This run uses the IHP SG13G2 PDK with a modified .lib file. The gates' delay, capacitance and power values were changed, so the results differ from those of the original IHP SG13G2. The other PDK files (.lef, .gds, wire RC) are unchanged.

--- src/rtl/mod_updown_counter_if.sv ---
// Control and status bundle for mod_updown_counter.
// The master drives the step/clear/load controls and the slave returns the count and its flags.
interface mod_updown_counter_if #(
  parameter int WIDTH = 8
);
  logic             clear;
  logic             load;
  logic [WIDTH-1:0] load_val;
  logic             enable;
  logic             up;
  logic [WIDTH-1:0] count;
  logic             at_max;
  logic             at_min;
  logic             ovf;

  modport master (
    output clear, load, load_val, enable, up,
    input  count, at_max, at_min, ovf
  );

  modport slave (
    input  clear, load, load_val, enable, up,
    output count, at_max, at_min, ovf
  );
endinterface

--- src/rtl/mod_updown_counter.sv ---
// Up/down counter with configurable width, modulus and wrap/saturate mode.
// It supports synchronous clear and load, and raises a registered flag on each boundary step.
module mod_updown_counter #(
  parameter int          WIDTH    = 8,
  parameter int unsigned MAX      = 2**WIDTH - 1,
  parameter bit          SATURATE = 1'b0
) (
  input  logic                clk,
  input  logic                reset,
  mod_updown_counter_if.slave bus
);

  localparam logic [WIDTH-1:0] MAX_V = WIDTH'(MAX);

  logic [WIDTH-1:0] count_q;
  logic [WIDTH-1:0] count_d;
  logic [WIDTH-1:0] load_clamped;
  logic             ovf_q;
  logic             ovf_d;
  logic             boundary;

  // At full-range modulus no load value can exceed MAX, so the clamp compare is dropped.
  generate
    if (MAX == (2**WIDTH) - 1) begin : g_no_clamp
      assign load_clamped = bus.load_val;
    end else begin : g_clamp
      assign load_clamped = (bus.load_val > MAX_V) ? MAX_V : bus.load_val;
    end
  endgenerate

  assign boundary = bus.enable & (bus.up ? (count_q == MAX_V) : (count_q == '0));

  always_comb begin
    // NOTE: defaults first so every path assigns both outputs and no latch is inferred.
    count_d = count_q;
    ovf_d   = 1'b0;
    if (bus.clear) begin
      count_d = '0;
    end else if (bus.load) begin
      count_d = load_clamped;
    end else if (bus.enable) begin
      if (boundary) begin
        ovf_d = 1'b1;
        if (!SATURATE) begin
          count_d = bus.up ? '0 : MAX_V;
        end
      end else begin
        count_d = bus.up ? count_q + WIDTH'(1) : count_q - WIDTH'(1);
      end
    end
  end

  // NOTE: non-blocking assignments for registered state avoid races between always_ff blocks.
  always_ff @(posedge clk or negedge reset) begin
    if (!reset) begin
      count_q <= '0;
      ovf_q   <= 1'b0;
    end else begin
      count_q <= count_d;
      ovf_q   <= ovf_d;
    end
  end

  assign bus.count  = count_q;
  assign bus.ovf    = ovf_q;
  assign bus.at_max = (count_q == MAX_V);
  assign bus.at_min = (count_q == '0);

endmodule
--- src/flat_wrapper.sv ---
// flat-port wrapper written by rule: the top's interface ports become plain ports
module mod_updown_counter_flat 
#(
  parameter int          WIDTH    = 8,
  parameter int unsigned MAX      = 2**WIDTH - 1,
  parameter bit          SATURATE = 1'b0
)
  (clk, reset, bus_clear, bus_load, bus_load_val, bus_enable, bus_up, bus_count, bus_at_max, bus_at_min, bus_ovf);
  mod_updown_counter_if #(.WIDTH(WIDTH)) bus_i ();
  input  logic clk;
  input  logic reset;
  input wire logic [$bits(bus_i.clear)-1:0] bus_clear;
  input wire logic [$bits(bus_i.load)-1:0] bus_load;
  input wire logic [$bits(bus_i.load_val)-1:0] bus_load_val;
  input wire logic [$bits(bus_i.enable)-1:0] bus_enable;
  input wire logic [$bits(bus_i.up)-1:0] bus_up;
  output wire logic [$bits(bus_i.count)-1:0] bus_count;
  output wire logic [$bits(bus_i.at_max)-1:0] bus_at_max;
  output wire logic [$bits(bus_i.at_min)-1:0] bus_at_min;
  output wire logic [$bits(bus_i.ovf)-1:0] bus_ovf;
  assign bus_i.clear = bus_clear;
  assign bus_i.load = bus_load;
  assign bus_i.load_val = bus_load_val;
  assign bus_i.enable = bus_enable;
  assign bus_i.up = bus_up;
  assign bus_count = bus_i.count;
  assign bus_at_max = bus_i.at_max;
  assign bus_at_min = bus_i.at_min;
  assign bus_ovf = bus_i.ovf;
  mod_updown_counter #(.WIDTH(WIDTH), .MAX(MAX), .SATURATE(SATURATE)) u_core (.clk(clk), .reset(reset), .bus(bus_i));
endmodule
--- config.mk ---
export PLATFORM = ihp-sg13g2
export DESIGN_NAME = mod_updown_counter_flat
export DESIGN_NICKNAME = d
export VERILOG_FILES = /design/src/rtl/mod_updown_counter_if.sv /design/src/rtl/mod_updown_counter.sv /design/src/flat_wrapper.sv
export SDC_FILE = /design/constraint.sdc
export NUM_CORES = 1
export LEC_CHECK = 0
export ABC_CLOCK_PERIOD_IN_PS = 2000
export BUFFER_PORTS_ARGS = -buffer_cell sg13g2_buf_2
export CAP_MARGIN = 40
export CORE_AREA = 18 18 81 84
export CTS_CLUSTER_DIAMETER = 50
export DETAILED_ROUTE_END_ITERATION = 10
export DIE_AREA = 0 0 99 102
export LIB_FILES = /design/modified/sg13g2_stdcell_typ_1p20V_25C.lib
export PLACE_DENSITY = 0.54
export SLEW_MARGIN = 30
export SYNTH_ARGS = -nofsm -noshare
export SYNTH_HDL_FRONTEND = slang
export SYNTH_SLANG_ARGS = --single-unit
export TNS_END_PERCENT = 5
--- constraint.sdc ---
create_clock -name clk -period 2 [get_ports clk]
set_input_delay 0.2 -clock clk [delete_from_list [all_inputs] [get_ports clk]]
set_output_delay 0.2 -clock clk [all_outputs]
set_load 0.02 [all_outputs]
--- ihp-sg13g2_excerpts/config.mk ---
# Some lines of ihp-sg13g2/config.mk
# A value set with ?= is a default, which the design's own settings replace.
export DONT_USE_CELLS += \
sg13g2_lgcp_1 \
sg13g2_sighold \
sg13g2_slgcp_1 \
sg13g2_dfrbp_2
export IO_PLACER_V ?= Metal2
export IO_PLACER_H ?= Metal3
export CORE_MARGIN ?= 17.5
export PLACE_DENSITY ?= 0.65
export MIN_ROUTING_LAYER    ?= Metal2
export MAX_ROUTING_LAYER    ?= Metal5
--- ihp-sg13g2_excerpts/tech.lef ---
# Some lines of ihp-sg13g2/lef/sg13g2_tech.lef
LAYER Metal2
  TYPE ROUTING ;
  DIRECTION VERTICAL ;
  PITCH 0.48 ;
  WIDTH 0.20 ;
END Metal2
LAYER Metal3
  TYPE ROUTING ;
  DIRECTION HORIZONTAL ;
  PITCH 0.42 ;
  WIDTH 0.20 ;
END Metal3
LAYER Metal4
  TYPE ROUTING ;
  DIRECTION VERTICAL ;
  PITCH 0.48 ;
  WIDTH 0.20 ;
END Metal4
LAYER Metal5
  TYPE ROUTING ;
  DIRECTION HORIZONTAL ;
  PITCH 0.42 ;
  WIDTH 0.20 ;
END Metal5
# Some lines of ihp-sg13g2/lef/sg13g2_stdcell.lef
SITE CoreSite
  CLASS CORE ;
  SIZE 0.48 BY 3.78 ;
END CoreSite
--- ihp-sg13g2_excerpts/setRC.tcl ---
# Some lines of ihp-sg13g2/setRC.tcl
# kohm/um and pF/um, for estimates until the routed wires are extracted.
set_layer_rc -layer Metal2 -resistance 2.53519E-03 -capacitance 1.69121E-04
set_layer_rc -layer Metal3 -resistance 1.54329E-03 -capacitance 1.82832E-04
set_layer_rc -layer Metal4 -resistance 6.31424E-04 -capacitance 1.66454E-04
set_layer_rc -layer Metal5 -resistance 6.84051E-04 -capacitance 8.57431E-05
set_wire_rc -signal -resistance 2.07259E-03 -capacitance 1.73072E-04
set_wire_rc -clock -resistance 2.48603E-03 -capacitance 1.44812E-04
--- ihp-sg13g2_excerpts/modified/cells.lib ---
/* modified .lib: these are not the original PDK's values */
/* An excerpt, not the whole library; the values are the modified ones that the flow read. Cells:
   for some kinds of gate, the type with the most total area after synthesis (run 1). It also covers
   part of the worst setup path after layout (run 1). Delay tables are given for some arcs of that
   path, cut to the rows and columns near its slews and loads. Further tables are examples, with
   their first few index points only. Other cells, attributes and tables are omitted. */
/* /design/modified/sg13g2_stdcell_typ_1p20V_25C.lib (modified) */
library (sg13g2_stdcell_typ_1p20V_25C) {
  delay_model : table_lookup;
  capacitive_load_unit (1,pf);
  leakage_power_unit : "1pW";
  time_unit : "1ns";
  voltage_unit : "1V";
  input_threshold_pct_fall : 50;
  input_threshold_pct_rise : 50;
  nom_voltage : 1.2;
  output_threshold_pct_fall : 50;
  output_threshold_pct_rise : 50;
  slew_lower_threshold_pct_fall : 20;
  slew_lower_threshold_pct_rise : 20;
  slew_upper_threshold_pct_fall : 80;
  slew_upper_threshold_pct_rise : 80;
  power_lut_template (POWER_7x7ds1) {
    variable_1 : input_transition_time;
    variable_2 : total_output_net_capacitance;
  }
  lu_table_template (TIMING_DELAY_7x7ds1) {
    variable_1 : input_net_transition;
    variable_2 : total_output_net_capacitance;
  }
  power_lut_template (passive_POWER_7x1ds1) {
    variable_1 : input_transition_time;
  }
  cell (sg13g2_a22oi_1) {
    area : 10.8486;
    cell_leakage_power : 311.058;
    pin (Y) {
      direction : "output";
      function : "!((A1*A2)+(B1*B2))";
      timing () {
        related_pin : "A1";
        timing_sense : negative_unate;
        timing_type : combinational;
        cell_rise (TIMING_DELAY_7x7ds1) {
          index_1 ("0.0186, 0.0966");
          index_2 ("0.001, 0.0234, 0.039");
          values ( \
            "0.0584013, 0.200394, 0.2978", \
            "0.0885902, 0.236364, 0.334174" \
          );
        }
      }
    }
    pin (A1) {
      direction : "input";
      capacitance : 0.00242082;
    }
    pin (A2) {
      direction : "input";
      capacitance : 0.00241464;
    }
    pin (B1) {
      direction : "input";
      capacitance : 0.00236954;
    }
    pin (B2) {
      direction : "input";
      capacitance : 0.002352;
    }
  }
  cell (sg13g2_and2_1) {
    area : 9.072;
    pin (X) {
      direction : "output";
      function : "(A*B)";
      timing () {
        related_pin : "A";
        timing_sense : positive_unate;
        timing_type : combinational;
        cell_rise (TIMING_DELAY_7x7ds1) {
          index_1 ("0.0186, 0.0966, 0.174");
          index_2 ("0.001, 0.0234");
          values ( \
            "0.0543639, 0.110767", \
            "0.0807595, 0.137961", \
            "0.098081, 0.15596" \
          );
        }
      }
    }
    pin (A) {
      direction : "input";
      capacitance : 0.0022883;
    }
    pin (B) {
      direction : "input";
      capacitance : 0.00228251;
    }
  }
  cell (sg13g2_and3_1) {
    area : 12.7008;
    cell_leakage_power : 275.725;
    pin (X) {
      direction : "output";
      function : "(A*B*C)";
    }
    pin (A) {
      direction : "input";
      capacitance : 0.00228215;
    }
    pin (B) {
      direction : "input";
      capacitance : 0.00226297;
    }
    pin (C) {
      direction : "input";
      capacitance : 0.00227023;
    }
  }
  cell (sg13g2_buf_1) {
    area : 7.2576;
    pin (X) {
      direction : "output";
      function : "A";
      timing () {
        related_pin : "A";
        timing_sense : positive_unate;
        timing_type : combinational;
        cell_fall (TIMING_DELAY_7x7ds1) {
          index_1 ("0.0186, 0.0966");
          index_2 ("0.001, 0.0234");
          values ( \
            "0.0368888, 0.0755237", \
            "0.0598369, 0.0994952" \
          );
        }
      }
    }
    pin (A) {
      direction : "input";
      capacitance : 0.00172018;
    }
  }
  cell (sg13g2_buf_2) {
    area : 9.072;
    pin (X) {
      direction : "output";
      function : "A";
      timing () {
        related_pin : "A";
        timing_sense : positive_unate;
        timing_type : combinational;
        cell_rise (TIMING_DELAY_7x7ds1) {
          index_1 ("0.0186, 0.0966");
          index_2 ("0.001, 0.0468");
          values ( \
            "0.0392478, 0.0883414", \
            "0.0654559, 0.115306" \
          );
        }
      }
    }
    pin (A) {
      direction : "input";
      capacitance : 0.00199064;
    }
  }
  cell (sg13g2_buf_8) {
    area : 23.5872;
    cell_leakage_power : 1239.92;
    pin (X) {
      direction : "output";
      function : "A";
      internal_power () {
        related_pin : "A";
        rise_power (POWER_7x7ds1) {
          index_1 ("0.0186, 0.0966, 0.174");
          index_2 ("0.001, 0.1872, 0.312");
          values ( \
            "0.0531446, 0.0592227, 0.0595302", \
            "0.0520978, 0.0563036, 0.0577578", \
            "0.052752, 0.0554233, 0.0557554" \
          );
        }
      }
    }
    pin (A) {
      direction : "input";
      capacitance : 0.00650999;
    }
  }
  cell (sg13g2_dfrbpq_1) {
    area : 48.9888;
    cell_leakage_power : 827.036;
    pin (Q) {
      direction : "output";
      function : "IQ";
      timing () {
        related_pin : "CLK";
        timing_sense : non_unate;
        timing_type : rising_edge;
        cell_fall (TIMING_DELAY_7x7ds1) {
          index_1 ("0.0186, 0.0966, 0.174");
          index_2 ("0.001, 0.0234");
          values ( \
            "0.128057, 0.173568", \
            "0.159272, 0.204888", \
            "0.180257, 0.225849" \
          );
        }
      }
    }
    pin (CLK) {
      direction : "input";
      capacitance : 0.00196647;
      internal_power () {
        rise_power (passive_POWER_7x1ds1) {
          index_1 ("0.0186, 0.0966, 0.174");
          values ( \
            "0.0114887, 0.0110869, 0.0111144" \
          );
        }
      }
    }
    pin (D) {
      direction : "input";
      capacitance : 0.00100793;
    }
    pin (RESET_B) {
      direction : "input";
      capacitance : 0.00361153;
    }
    ff (IQ,IQN) {
      clear : "RESET_B'";
      clocked_on : "CLK";
      next_state : "D";
    }
  }
  cell (sg13g2_inv_1) {
    area : 5.4432;
    cell_leakage_power : 124.746;
    pin (Y) {
      direction : "output";
      function : "!(A)";
      timing () {
        related_pin : "A";
        timing_sense : negative_unate;
        timing_type : combinational;
        cell_rise (TIMING_DELAY_7x7ds1) {
          index_1 ("0.0186, 0.0966");
          index_2 ("0.001, 0.0234");
          values ( \
            "0.0248833, 0.102725", \
            "0.0481984, 0.154129" \
          );
        }
      }
    }
    pin (A) {
      direction : "input";
      capacitance : 0.00206456;
    }
  }
  cell (sg13g2_mux2_2) {
    area : 19.9584;
    cell_leakage_power : 522.703;
    pin (X) {
      direction : "output";
      function : "(!S*A0)+(S*A1)";
      timing () {
        related_pin : "A0";
        timing_sense : positive_unate;
        timing_type : combinational;
        cell_rise (TIMING_DELAY_7x7ds1) {
          index_1 ("0.0186, 0.0966");
          index_2 ("0.001, 0.0468, 0.078");
          values ( \
            "0.102613, 0.191249, 0.24165", \
            "0.145565, 0.234711, 0.28503" \
          );
        }
      }
    }
    pin (A0) {
      direction : "input";
      capacitance : 0.00232855;
    }
    pin (A1) {
      direction : "input";
      capacitance : 0.00241523;
    }
    pin (S) {
      direction : "input";
      capacitance : 0.00423543;
    }
  }
  cell (sg13g2_nand3_1) {
    area : 9.072;
    cell_leakage_power : 153.445;
    pin (Y) {
      direction : "output";
      function : "!(A*B*C)";
      timing () {
        related_pin : "A";
        timing_sense : negative_unate;
        timing_type : combinational;
        cell_rise (TIMING_DELAY_7x7ds1) {
          index_1 ("0.0186, 0.0966, 0.174");
          index_2 ("0.001, 0.0234");
          values ( \
            "0.0297176, 0.103689", \
            "0.0571813, 0.153547", \
            "0.0708093, 0.193167" \
          );
        }
      }
      internal_power () {
        related_pin : "C";
        rise_power (POWER_7x7ds1) {
          index_1 ("0.0186, 0.0966");
          index_2 ("0.001, 0.0234, 0.039");
          values ( \
            "0.00284061, 0.00285501, 0.00280716", \
            "0.00258418, 0.00272614, 0.00271914" \
          );
        }
      }
    }
    pin (A) {
      direction : "input";
      capacitance : 0.00207343;
    }
    pin (B) {
      direction : "input";
      capacitance : 0.00216683;
    }
    pin (C) {
      direction : "input";
      capacitance : 0.002145;
    }
  }
  cell (sg13g2_nor2_1) {
    area : 7.2576;
    cell_leakage_power : 177.456;
    pin (Y) {
      direction : "output";
      function : "!(A+B)";
    }
    pin (A) {
      direction : "input";
      capacitance : 0.00261498;
    }
    pin (B) {
      direction : "input";
      capacitance : 0.00251039;
    }
  }
  cell (sg13g2_nor4_1) {
    area : 10.8864;
    pin (Y) {
      direction : "output";
      function : "!(A+B+C+D)";
      timing () {
        related_pin : "B";
        timing_sense : negative_unate;
        timing_type : combinational;
        cell_rise (TIMING_DELAY_7x7ds1) {
          index_1 ("0.0186, 0.0966, 0.174");
          index_2 ("0.001, 0.0234, 0.039");
          values ( \
            "0.098766, 0.336256, 0.499342", \
            "0.121071, 0.359655, 0.523274", \
            "0.135988, 0.378349, 0.54231" \
          );
        }
      }
    }
    pin (A) {
      direction : "input";
      capacitance : 0.0025686;
    }
    pin (B) {
      direction : "input";
      capacitance : 0.00258258;
    }
    pin (C) {
      direction : "input";
      capacitance : 0.0025562;
    }
    pin (D) {
      direction : "input";
      capacitance : 0.00243603;
    }
  }
  cell (sg13g2_o21ai_1) {
    area : 9.072;
    cell_leakage_power : 136.771;
    pin (Y) {
      direction : "output";
      function : "!((A1+A2)*B1)";
      timing () {
        related_pin : "A1";
        timing_sense : negative_unate;
        timing_type : combinational;
        cell_rise (TIMING_DELAY_7x7ds1) {
          index_1 ("0.0186, 0.0966, 0.174");
          index_2 ("0.001, 0.0234");
          values ( \
            "0.0521364, 0.174429", \
            "0.0743717, 0.199705", \
            "0.0888295, 0.221337" \
          );
        }
      }
    }
    pin (A1) {
      direction : "input";
      capacitance : 0.00296696;
    }
    pin (A2) {
      direction : "input";
      capacitance : 0.00293973;
    }
    pin (B1) {
      direction : "input";
      capacitance : 0.00282447;
    }
  }
  cell (sg13g2_or4_1) {
    area : 14.5152;
    cell_leakage_power : 135.279;
    pin (X) {
      direction : "output";
      function : "(A+B+C+D)";
      timing () {
        related_pin : "A";
        timing_sense : positive_unate;
        timing_type : combinational;
        cell_rise (TIMING_DELAY_7x7ds1) {
          index_1 ("0.0186, 0.0966, 0.174");
          index_2 ("0.001, 0.0234");
          values ( \
            "0.063497, 0.12896", \
            "0.103992, 0.169311", \
            "0.131975, 0.198455" \
          );
        }
      }
    }
    pin (A) {
      direction : "input";
      capacitance : 0.00209616;
    }
    pin (B) {
      direction : "input";
      capacitance : 0.00202269;
    }
    pin (C) {
      direction : "input";
      capacitance : 0.00199616;
    }
    pin (D) {
      direction : "input";
      capacitance : 0.00192965;
    }
  }
  cell (sg13g2_xor2_1) {
    area : 14.5152;
    cell_leakage_power : 269.833;
    pin (X) {
      direction : "output";
      function : "(A^B)";
      timing () {
        related_pin : "A";
        timing_sense : non_unate;
        timing_type : combinational;
        cell_rise (TIMING_DELAY_7x7ds1) {
          index_1 ("0.0186, 0.0966, 0.174");
          index_2 ("0.001, 0.0234, 0.039");
          values ( \
            "0.0722332, 0.23452, 0.345671", \
            "0.107428, 0.275233, 0.386745", \
            "0.128965, 0.309505, 0.42195" \
          );
        }
      }
    }
    pin (A) {
      direction : "input";
      capacitance : 0.00419405;
    }
    pin (B) {
      direction : "input";
      capacitance : 0.003749;
    }
  }
}
The following results are with the modified .lib, not the original.
## Use of the excerpt's cells after synthesis (run 1)

Cells by type:

| library cell | number | area (µm²) |
|---|---|---|
| dfrbpq_1 | 9 | 440.9 |
| buf_8 | 3 | 70.8 |
| nand3_1 | 6 | 54.4 |
| a22oi_1 | 5 | 54.2 |
| o21ai_1 | 5 | 45.4 |
| nor2_1 | 6 | 43.5 |
| xor2_1 | 3 | 43.5 |
| and3_1 | 3 | 38.1 |
| nor4_1 | 3 | 32.7 |
| or4_1 | 2 | 29.0 |
| and2_1 | 3 | 27.2 |
| mux2_2 | 1 | 20.0 |
| inv_1 | 3 | 16.3 |
| types not in the excerpt (15) | 29 | 323.0 |
| total | 81 | 1239.0 |

## Cell delays on the worst setup path of the routed design (run 1)

With extracted wires. A load is pins plus wire; the timer also models wire resistance, so a delay can differ from the table's value at that load.

| launch | value |
|---|---|
| path type | reg-to-output |
| launch clock arrival | 0.1028 ns |

Arcs:

| library cell | timing arc | transitions | wire delay to the input (ns) | input transition (ns) | load (pF) | cell delay (ns) |
|---|---|---|---|---|---|---|
| dfrbpq_1 | CLK to Q | rise to fall | 0.0000 | 0.0360 | 0.0172 | 0.1679 |
| buf_1 | A to X | fall to fall | 0.0002 | 0.0505 | 0.0211 | 0.0812 |
| nor4_1 | B to Y | fall to rise | 0.0002 | 0.0517 | 0.0071 | 0.1733 |
| and2_1 | A to X | rise to rise | 0.0001 | 0.1570 | 0.0089 | 0.1146 |
| buf_2 | A to X | rise to rise | 0.0001 | 0.0420 | 0.0231 | 0.0707 |

| at the end point | value |
|---|---|
| arrival | 0.7114 ns |
| data required time | 1.8000 ns |
| slack | 1.0886 ns |

The following results are with the modified .lib, not the original.
==> results.sh, run 1 <==
export IMPL_n_fill_cell=297
export IMPL_synth_cell_types=28
export IMPL_rows=17
export IMPL_fin_util_pct=35.7
export IMPL_tightest_slew_ns=0.190
export IMPL_criticalPathCategory="reg -> out"
export IMPL_gr_total_overflow=0
export IMPL_post_cts_setup_buffers=0
export IMPL_rsz0062_at_grt="no"
export IMPL_dr_pass1_iters=4
export IMPL_cp_start_kind="flip-flop"
export IMPL_min_period_ns=0.911
export IMPL_fanout_violations=0
export IMPL_slew_violations=0
export IMPL_antenna_found_initial=0
export IMPL_period_share_pct=45.6
export IMPL_die_w_um=99
export IMPL_postCtsHoldBufs=0
export IMPL_synth_area_per_cell_um2=15.3
export IMPL_synth_area_mm2=0.00124
export IMPL_dieArea_mm2=0.0101
export IMPL_dp_hpwl_mm=2.19
export IMPL_metal2Wirelength_mm=1.54
export IMPL_ys_warn_count=1
export IMPL_slew_headroom_pct=92.4
export IMPL_ant_nets=0
export IMPL_peakVddDrop_mv=2.20
export IMPL_critPathCaptureType="primary output"
export IMPL_setup_violations=0
export IMPL_p_total_mw=0.452
export IMPL_cts_tree="done"
export IMPL_nets=125
export IMPL_hold_violations=0
export IMPL_core_area_mm2=0.00401
export IMPL_setup_tns_ns=0
export IMPL_placedCellCount=106
export IMPL_synth_ff_type="dfrbpq_1"
export IMPL_synthesis_nets=95
export IMPL_cts_buffer_depth=2
export IMPL_wl_metal4_um=4
export IMPL_crit_required_ns=1.80
export IMPL_die_h_um=102
export IMPL_final_seq_area_um2=441
export IMPL_start_util_pct=30.9
export IMPL_hold_path_class="in -> reg"
export IMPL_drc_errors=0
export IMPL_ctsResizeCount=0
export IMPL_cts_clk_slew_worst_paths_ns=0.04
export IMPL_diodes=0
export IMPL_cts_root_buffer="buf_2"
export IMPL_vias=643
export IMPL_status="complete, no violations"
export IMPL_drive_above_1_share_pct=29.1
export IMPL_gp_congestion=0.470
export IMPL_first_iter_violations=48
export IMPL_fmax_mhz=1100
export IMPL_cp_arrival_ns=0.71
export IMPL_worst_path_max_fanout=6
export IMPL_multi_input_area_um2=675
export IMPL_drt_wl_total_mm=2.66
export IMPL_wl_metal3_mm=1.12
export IMPL_cts_buffers=3
export IMPL_final_cells=110
export IMPL_h_tree_depth=1
export IMPL_track_usage_pct=3.89
export IMPL_num_io_pins=25
export IMPL_vias_per_cell=5.85
export IMPL_p_per_area_mw_per_mm2=316
export IMPL_cts_sinks=9
export IMPL_grt_pass1_wl_mm=4.18
export IMPL_synth_seq_cells=9
export IMPL_cap_violations=0
export IMPL_final_setup_skew_ns=0.00309
export IMPL_grt_start_max_net_pins=9
export IMPL_taps=0
export IMPL_port_buffers=24
export IMPL_synth_seq_area_share_pct=35.6
export IMPL_grt_pass1_vias=700
export IMPL_area_delta_synth_final_pct=15.7
export IMPL_synth_cells=81
export IMPL_fin_hold_ws_ns=0.225
export IMPL_routedWlPerCell_um=24.1
export IMPL_insertion_delay_ns=0.10
export IMPL_p_leak_nw=333
==> synthesized netlist by cell type (2+ instances only) <==
library cell	instances	area, um^2
nand2b_1	2	18.1
inv_1	3	16.3
a22oi_1	5	54.2
nand2_1	4	29.0
xnor2_1	2	29.0
o21ai_1	5	45.4
nor2b_1	3	27.2
buf_8	3	70.8
nor4_1	3	32.7
nand4_1	2	21.8
nand3_1	6	54.4
and4_1	2	29.0
buf_4	2	29.0
and3_1	3	38.1
or4_1	2	29.0
xor2_1	3	43.5
and2_1	3	27.2
a21oi_1	5	45.4
dfrbpq_1	9	441
nor2_1	6	43.5
==> power breakdown <==
group          switching, mW  total (mW)  internal (mW)
Combinational         0.0395      0.0943         0.0548
Sequential            0.0101       0.279          0.269
Clock                 0.0341      0.0788         0.0444
==> per-stage QoR <==
step           instance area [um^2]  worst slack [ns]
6_report                       1430              1.09
5_1_grt                        1430             0.998
4_1_cts                        1430              1.09
3_5_place_dp                   1400              1.06
3_3_place_gp                   1400              1.08
2_1_floorplan                  1240              1.16
==> placed cells by master (no fill, tap or decap) <==
cell,synthesis,routed
buf_2,0,27
dfrbpq_1,9,9
nor2_1,6,6
nand3_1,6,6
buf_1,0,6
o21ai_1,5,5
a21oi_1,5,5
a22oi_1,5,5
inv_1,3,4
nand2_1,4,4
and3_1,3,3
nor4_1,3,3
and2_1,3,3
xor2_1,3,3
nor2b_1,3,3
and4_1,2,2
xnor2_1,2,2
nand2b_1,2,2
nand4_1,2,2
or4_1,2,2
mux2_2,1,1
inv_2,1,1
nor3_1,1,1
nor4_2,1,1
and4_2,1,1
nand3b_1,1,1
a21o_1,1,1
or3_2,1,1
==> layout make-up <==
type | instances | area share (%)
Timing Repair Buffer | 30 | 18.2
Clock inverter | 1 | 0.380
Clock buffer | 3 | 1.90
Multi-Input combinational cell | 63 | 47.1
Sequential cell | 9 | 30.8
Inverter | 4 | 1.65
==> final timing paths <==
| kind | start | endpoint | slack [ns] | cells past startpoint |
|---|---|---|---|---|
| setup / recovery | u_core.bus.count[3] | bus_at_min | 1.09 | 4 |
| hold / removal | bus_enable | u_core.bus.ovf | 0.23 | 2 |
| setup reg to reg | u_core.bus.count[0] | u_core.bus.count[5] | 1.10 | 5 |
| hold reg to reg | u_core.bus.count[3] | u_core.bus.count[3] | 0.32 | 2 |
| max in group asynchronous | reset | u_core.bus.count[5] | 1.63 | 2 |
| min in group asynchronous | reset | u_core.bus.count[2] | 0.25 | 1 |
==> metal layers <==
layer	share of wire (%)	vias up	GRT usage, %
Metal1	-	358	-
Metal5	0	-	0
Metal3	42	2	6.32
Metal2	58	283	9.54
Metal4	0.15	0	0
==> worst max-delay path, cell delays in order, from the launching register on <==
cell      delay, ns
dfrbpq_1       0.17
buf_1          0.08
nor4_1         0.17
and2_1         0.11
buf_2          0.07
==> flip-flops by register name (all words and copies together) (netlist names) <==
name and flops:
u_core.bus.count 8, u_core.bus.ovf 1
==> kinds of logic (layout without fill, tap and decap cells) <==
logic type / count (synthesis) / in the layout / synth area share (%)
compound gates: 16 / 16 / 12.7
xor+xnor: 5 / 5 / 5.86
buf+inv: 9 / 38 / 9.96
flops: 9 / 9 / 35.6
mux: 1 / 1 / 1.61
simple gates: 41 / 41 / 34.3
(Power assumes the default switching activity.)
==> inputs of run 2 (changes only) <==
ABC_AREA = 1   (was unset)
ABC_CLOCK_PERIOD_IN_PS = 900   (was 2000)
CORE_AREA = unset   (was 18 18 81 84)
CORE_UTILIZATION = 33   (was unset)
DIE_AREA = unset   (was 0 0 99 102)
PLACE_DENSITY = 0.55   (was 0.54)
clock period = 0.9 ns   (was 2 ns; I/O delays follow)
The following results are with the modified .lib, not the original.
==> results.sh, run 2 <==
export IMPL_rsz0062_at_grt="yes"
export IMPL_ys_warn_count=1
export IMPL_critical_path_top_delay_family="simple AND/OR/NAND/NOR gates"
export IMPL_period_share_pct=99.2
export IMPL_start_util_pct=35.0
export IMPL_cts_buffers=3
export IMPL_port_buffers=24
export IMPL_p_total_mw=1.20
export IMPL_first_iter_violations=81
export IMPL_wl_metal3_mm=1.47
export IMPL_p_clk_share_pct=14.5
export IMPL_switching_share_pct=22.2
export IMPL_die_w_um=98.5
export IMPL_gr_total_overflow=0
export IMPL_peakVddDrop_mv=3.62
export IMPL_track_usage_pct=5.18
export IMPL_h_tree_depth=1
export IMPL_timing_rr_start="u_core.bus.count[4]"
export IMPL_synth_cell_types=20
export IMPL_setup_violations=0
export IMPL_rows=16
export IMPL_antenna_found_initial=0
export IMPL_placedCellCount=164
export IMPL_drive_above_1_share_pct=28.5
export IMPL_synth_area_per_cell_um2=12.0
export IMPL_slew_headroom_pct=92.8
export IMPL_cp_num_buf_inv=1
export IMPL_vias=920
export IMPL_dp_hpwl_mm=2.86
export IMPL_routedWlPerCell_um=20.2
export IMPL_path_common_cell="nor2_2"
export IMPL_path_depth=11
export IMPL_gp_congestion=0.525
export IMPL_layout_common_cells="31 x buf_1, 29 x buf_2, 17 x o21ai_1"
export IMPL_cts_buffer_depth=2
export IMPL_final_seq_area_um2=448
export IMPL_crit_required_ns=0.90
export IMPL_tightest_slew_ns=0.181
export IMPL_max_stage_delay_ns=0.16
export IMPL_diodes=0
export IMPL_yosysTopAreaCellShare_pct=33.2
export IMPL_path_cells="nor2_1 > nor2_2 > nor2_2 > nand3_1 > buf_2 > nor2_2 > nor2b_1 > nor2_2 > nand2_1 > nor2b_1 > o21ai_1"
export IMPL_grt_start_max_net_pins=9
export IMPL_p_per_area_mw_per_mm2=642
export IMPL_dr_pass1_iters=4
export IMPL_final_common_cell="buf_1"
export IMPL_metal2Wirelength_mm=1.84
export IMPL_min_period_ns=0.893
export IMPL_slowest_stage="dfrbpq_2"
export IMPL_critPathCaptureType="flip-flop"
export IMPL_p_leak_nw=258
export IMPL_internal_power_mw=0.933
export IMPL_cts_tree="done"
export IMPL_crit_path_start="u_core.bus.count[4]"
export IMPL_taps=0
export IMPL_criticalPathCategory="reg -> reg"
export IMPL_grt_pass1_wl_mm=5.44
export IMPL_cp_start_kind="flip-flop"
export IMPL_cts_clk_slew_worst_paths_ns=0.04
export IMPL_hold_path_class="in -> async"
export IMPL_num_io_pins=25
export IMPL_synth_ff_type="dfrbpq_1"
export IMPL_synthesis_nets=125
export IMPL_core_area_mm2=0.00380
export IMPL_reg2reg_depth=11
export IMPL_switching_power_mw=0.266
export IMPL_synth_cells=111
export IMPL_worst_path_max_fanout=4
export IMPL_synth_top_cells_by_area="dfrbpq_1 33%, o21ai_1 12%, a21oi_1 10%"
export IMPL_slew_violations=0
export IMPL_wl_metal4_um=170
export IMPL_die_h_um=98.5
export IMPL_synth_seq_area_share_pct=33.2
export IMPL_p_comb_share_pct=33.2
export IMPL_insertion_delay_ns=0.10
export IMPL_hold_violations=0
export IMPL_postCtsHoldBufs=0
export IMPL_cp_arrival_ns=0.89
export IMPL_grt_pass1_vias=908
export IMPL_drc_errors=0
export IMPL_cap_violations=0
export IMPL_dieArea_mm2=0.00970
export IMPL_cts_sinks=9
export IMPL_area_delta_synth_final_pct=40.4
export IMPL_multi_input_area_um2=827
export IMPL_largest_reg_flops=8
export IMPL_cts_root_buffer="buf_2"
export IMPL_n_fill_cell=257
export IMPL_vias_per_cell=5.35
export IMPL_synth_seq_cells=9
export IMPL_synth_area_mm2=0.00133
export IMPL_nets=187
export IMPL_ant_nets=0
export IMPL_status="complete, no violations"
export IMPL_reg2reg_slack_ns=0.007
export IMPL_fmax_mhz=1120
export IMPL_fanout_violations=0
export IMPL_drt_wl_total_mm=3.48
export IMPL_final_cells=172
export IMPL_pwr_share_seq_pct=52.3
export IMPL_synth_common_cells="17 x nor2_1, 17 x o21ai_1, 16 x nand2_1"
export IMPL_yosysTopAreaCell="dfrbpq_1"
export IMPL_final_setup_skew_ns=0.00191
==> run 2: changes by cell type in the layout (fill, tap and decap cells not counted), sizes merged, moves of 5 or more <==
cell / before / now
nand2: 4 / 16
a22oi: 5 / 0
nand3: 6 / 1
o21ai: 5 / 17
nor2: 6 / 18
inv: 5 / 14
buf: 33 / 61
a21oi: 5 / 15
==> run 2: cells by family (layout without fill, tap and decap cells) <==
kind of cell	Yosys count	in the layout	synth area share, %
xor+xnor	3	3	3.27
compound gates	33	33	22.9
simple gates	52	52	31.8
buf+inv	14	75	8.87
flops	9	9	33.2
==> run 2: power by group through the flow <==
stage / clock network [mW] / registers [mW] / logic (mW)
final: 0.173 / 0.627 / 0.398
after global routing: 0.202 / 0.631 / 0.439
after CTS: 0.184 / 0.623 / 0.369
after detailed placement: 0 / 0.629 / 0.365
after global placement: 0 / 0.627 / 0.361
after floorplan: 0 / 0.653 / 0.183
==> run 2: final cells by class <==
| class | instances | share of cell area [%] |
|---|---|---|
| Clock buffer | 3 | 1.46 |
| Multi-Input combinational cell | 88 | 44.3 |
| Timing Repair Buffer | 58 | 25.9 |
| Inverter | 13 | 3.98 |
| Clock inverter | 1 | 0.292 |
| Sequential cell | 9 | 24.0 |
==> run 2: per-layer routing <==
layer,vias up,track usage (%),part of all wire [%]
Metal2,394,13.4,53
Metal5,-,0,0
Metal4,0,0,4.9
Metal3,28,7.97,42
Metal1,498,-,-
==> run 2: stage by stage <==
step / hold slack [ns] / TNS, ns / utilization (%) / setup WS [ns] / instance area [um^2]
after global placement: 0.241 / -0.0118 / 45.6 / -0.0105 / 1730
after CTS: 0.130 / 0 / 46.5 / 0.0112 / 1770
after global routing: 0.124 / -0.118 / 49.1 / -0.0653 / 1870
after floorplan: 0.171 / -0.00424 / - / -0.00424 / 1340
final: 0.134 / 0 / 49.1 / 0.00691 / 1870
after detailed placement: 0.241 / -0.0357 / 45.6 / -0.0178 / 1730
==> run 2: what timing repair did <==
item | 4_1_cts | 5_1_grt
setup buffers | 0 | 4
endpoints found under the setup margin | 1 | 8
pin swaps | 0 | 9
gates resized for setup | 1 | 18
==> run 2: final timing paths <==
check                                       to
max in group asynchronous  u_core.bus.count[4]
hold reg to reg            u_core.bus.count[7]
hold / removal                  u_core.bus.ovf
setup / recovery           u_core.bus.count[7]
min in group clk           u_core.bus.count[6]
setup reg to reg           u_core.bus.count[7]
==> run 2: worst register-to-register path, stage delays in order, from the launching register on <==
cell,delay [ns]
dfrbpq_2,0.16
nor2_1,0.07
nor2_2,0.05
nor2_2,0.06
nand3_1,0.09
buf_2,0.07
nor2_2,0.03
nor2b_1,0.03
nor2_2,0.05
nand2_1,0.05
nor2b_1,0.07
o21ai_1,0.06
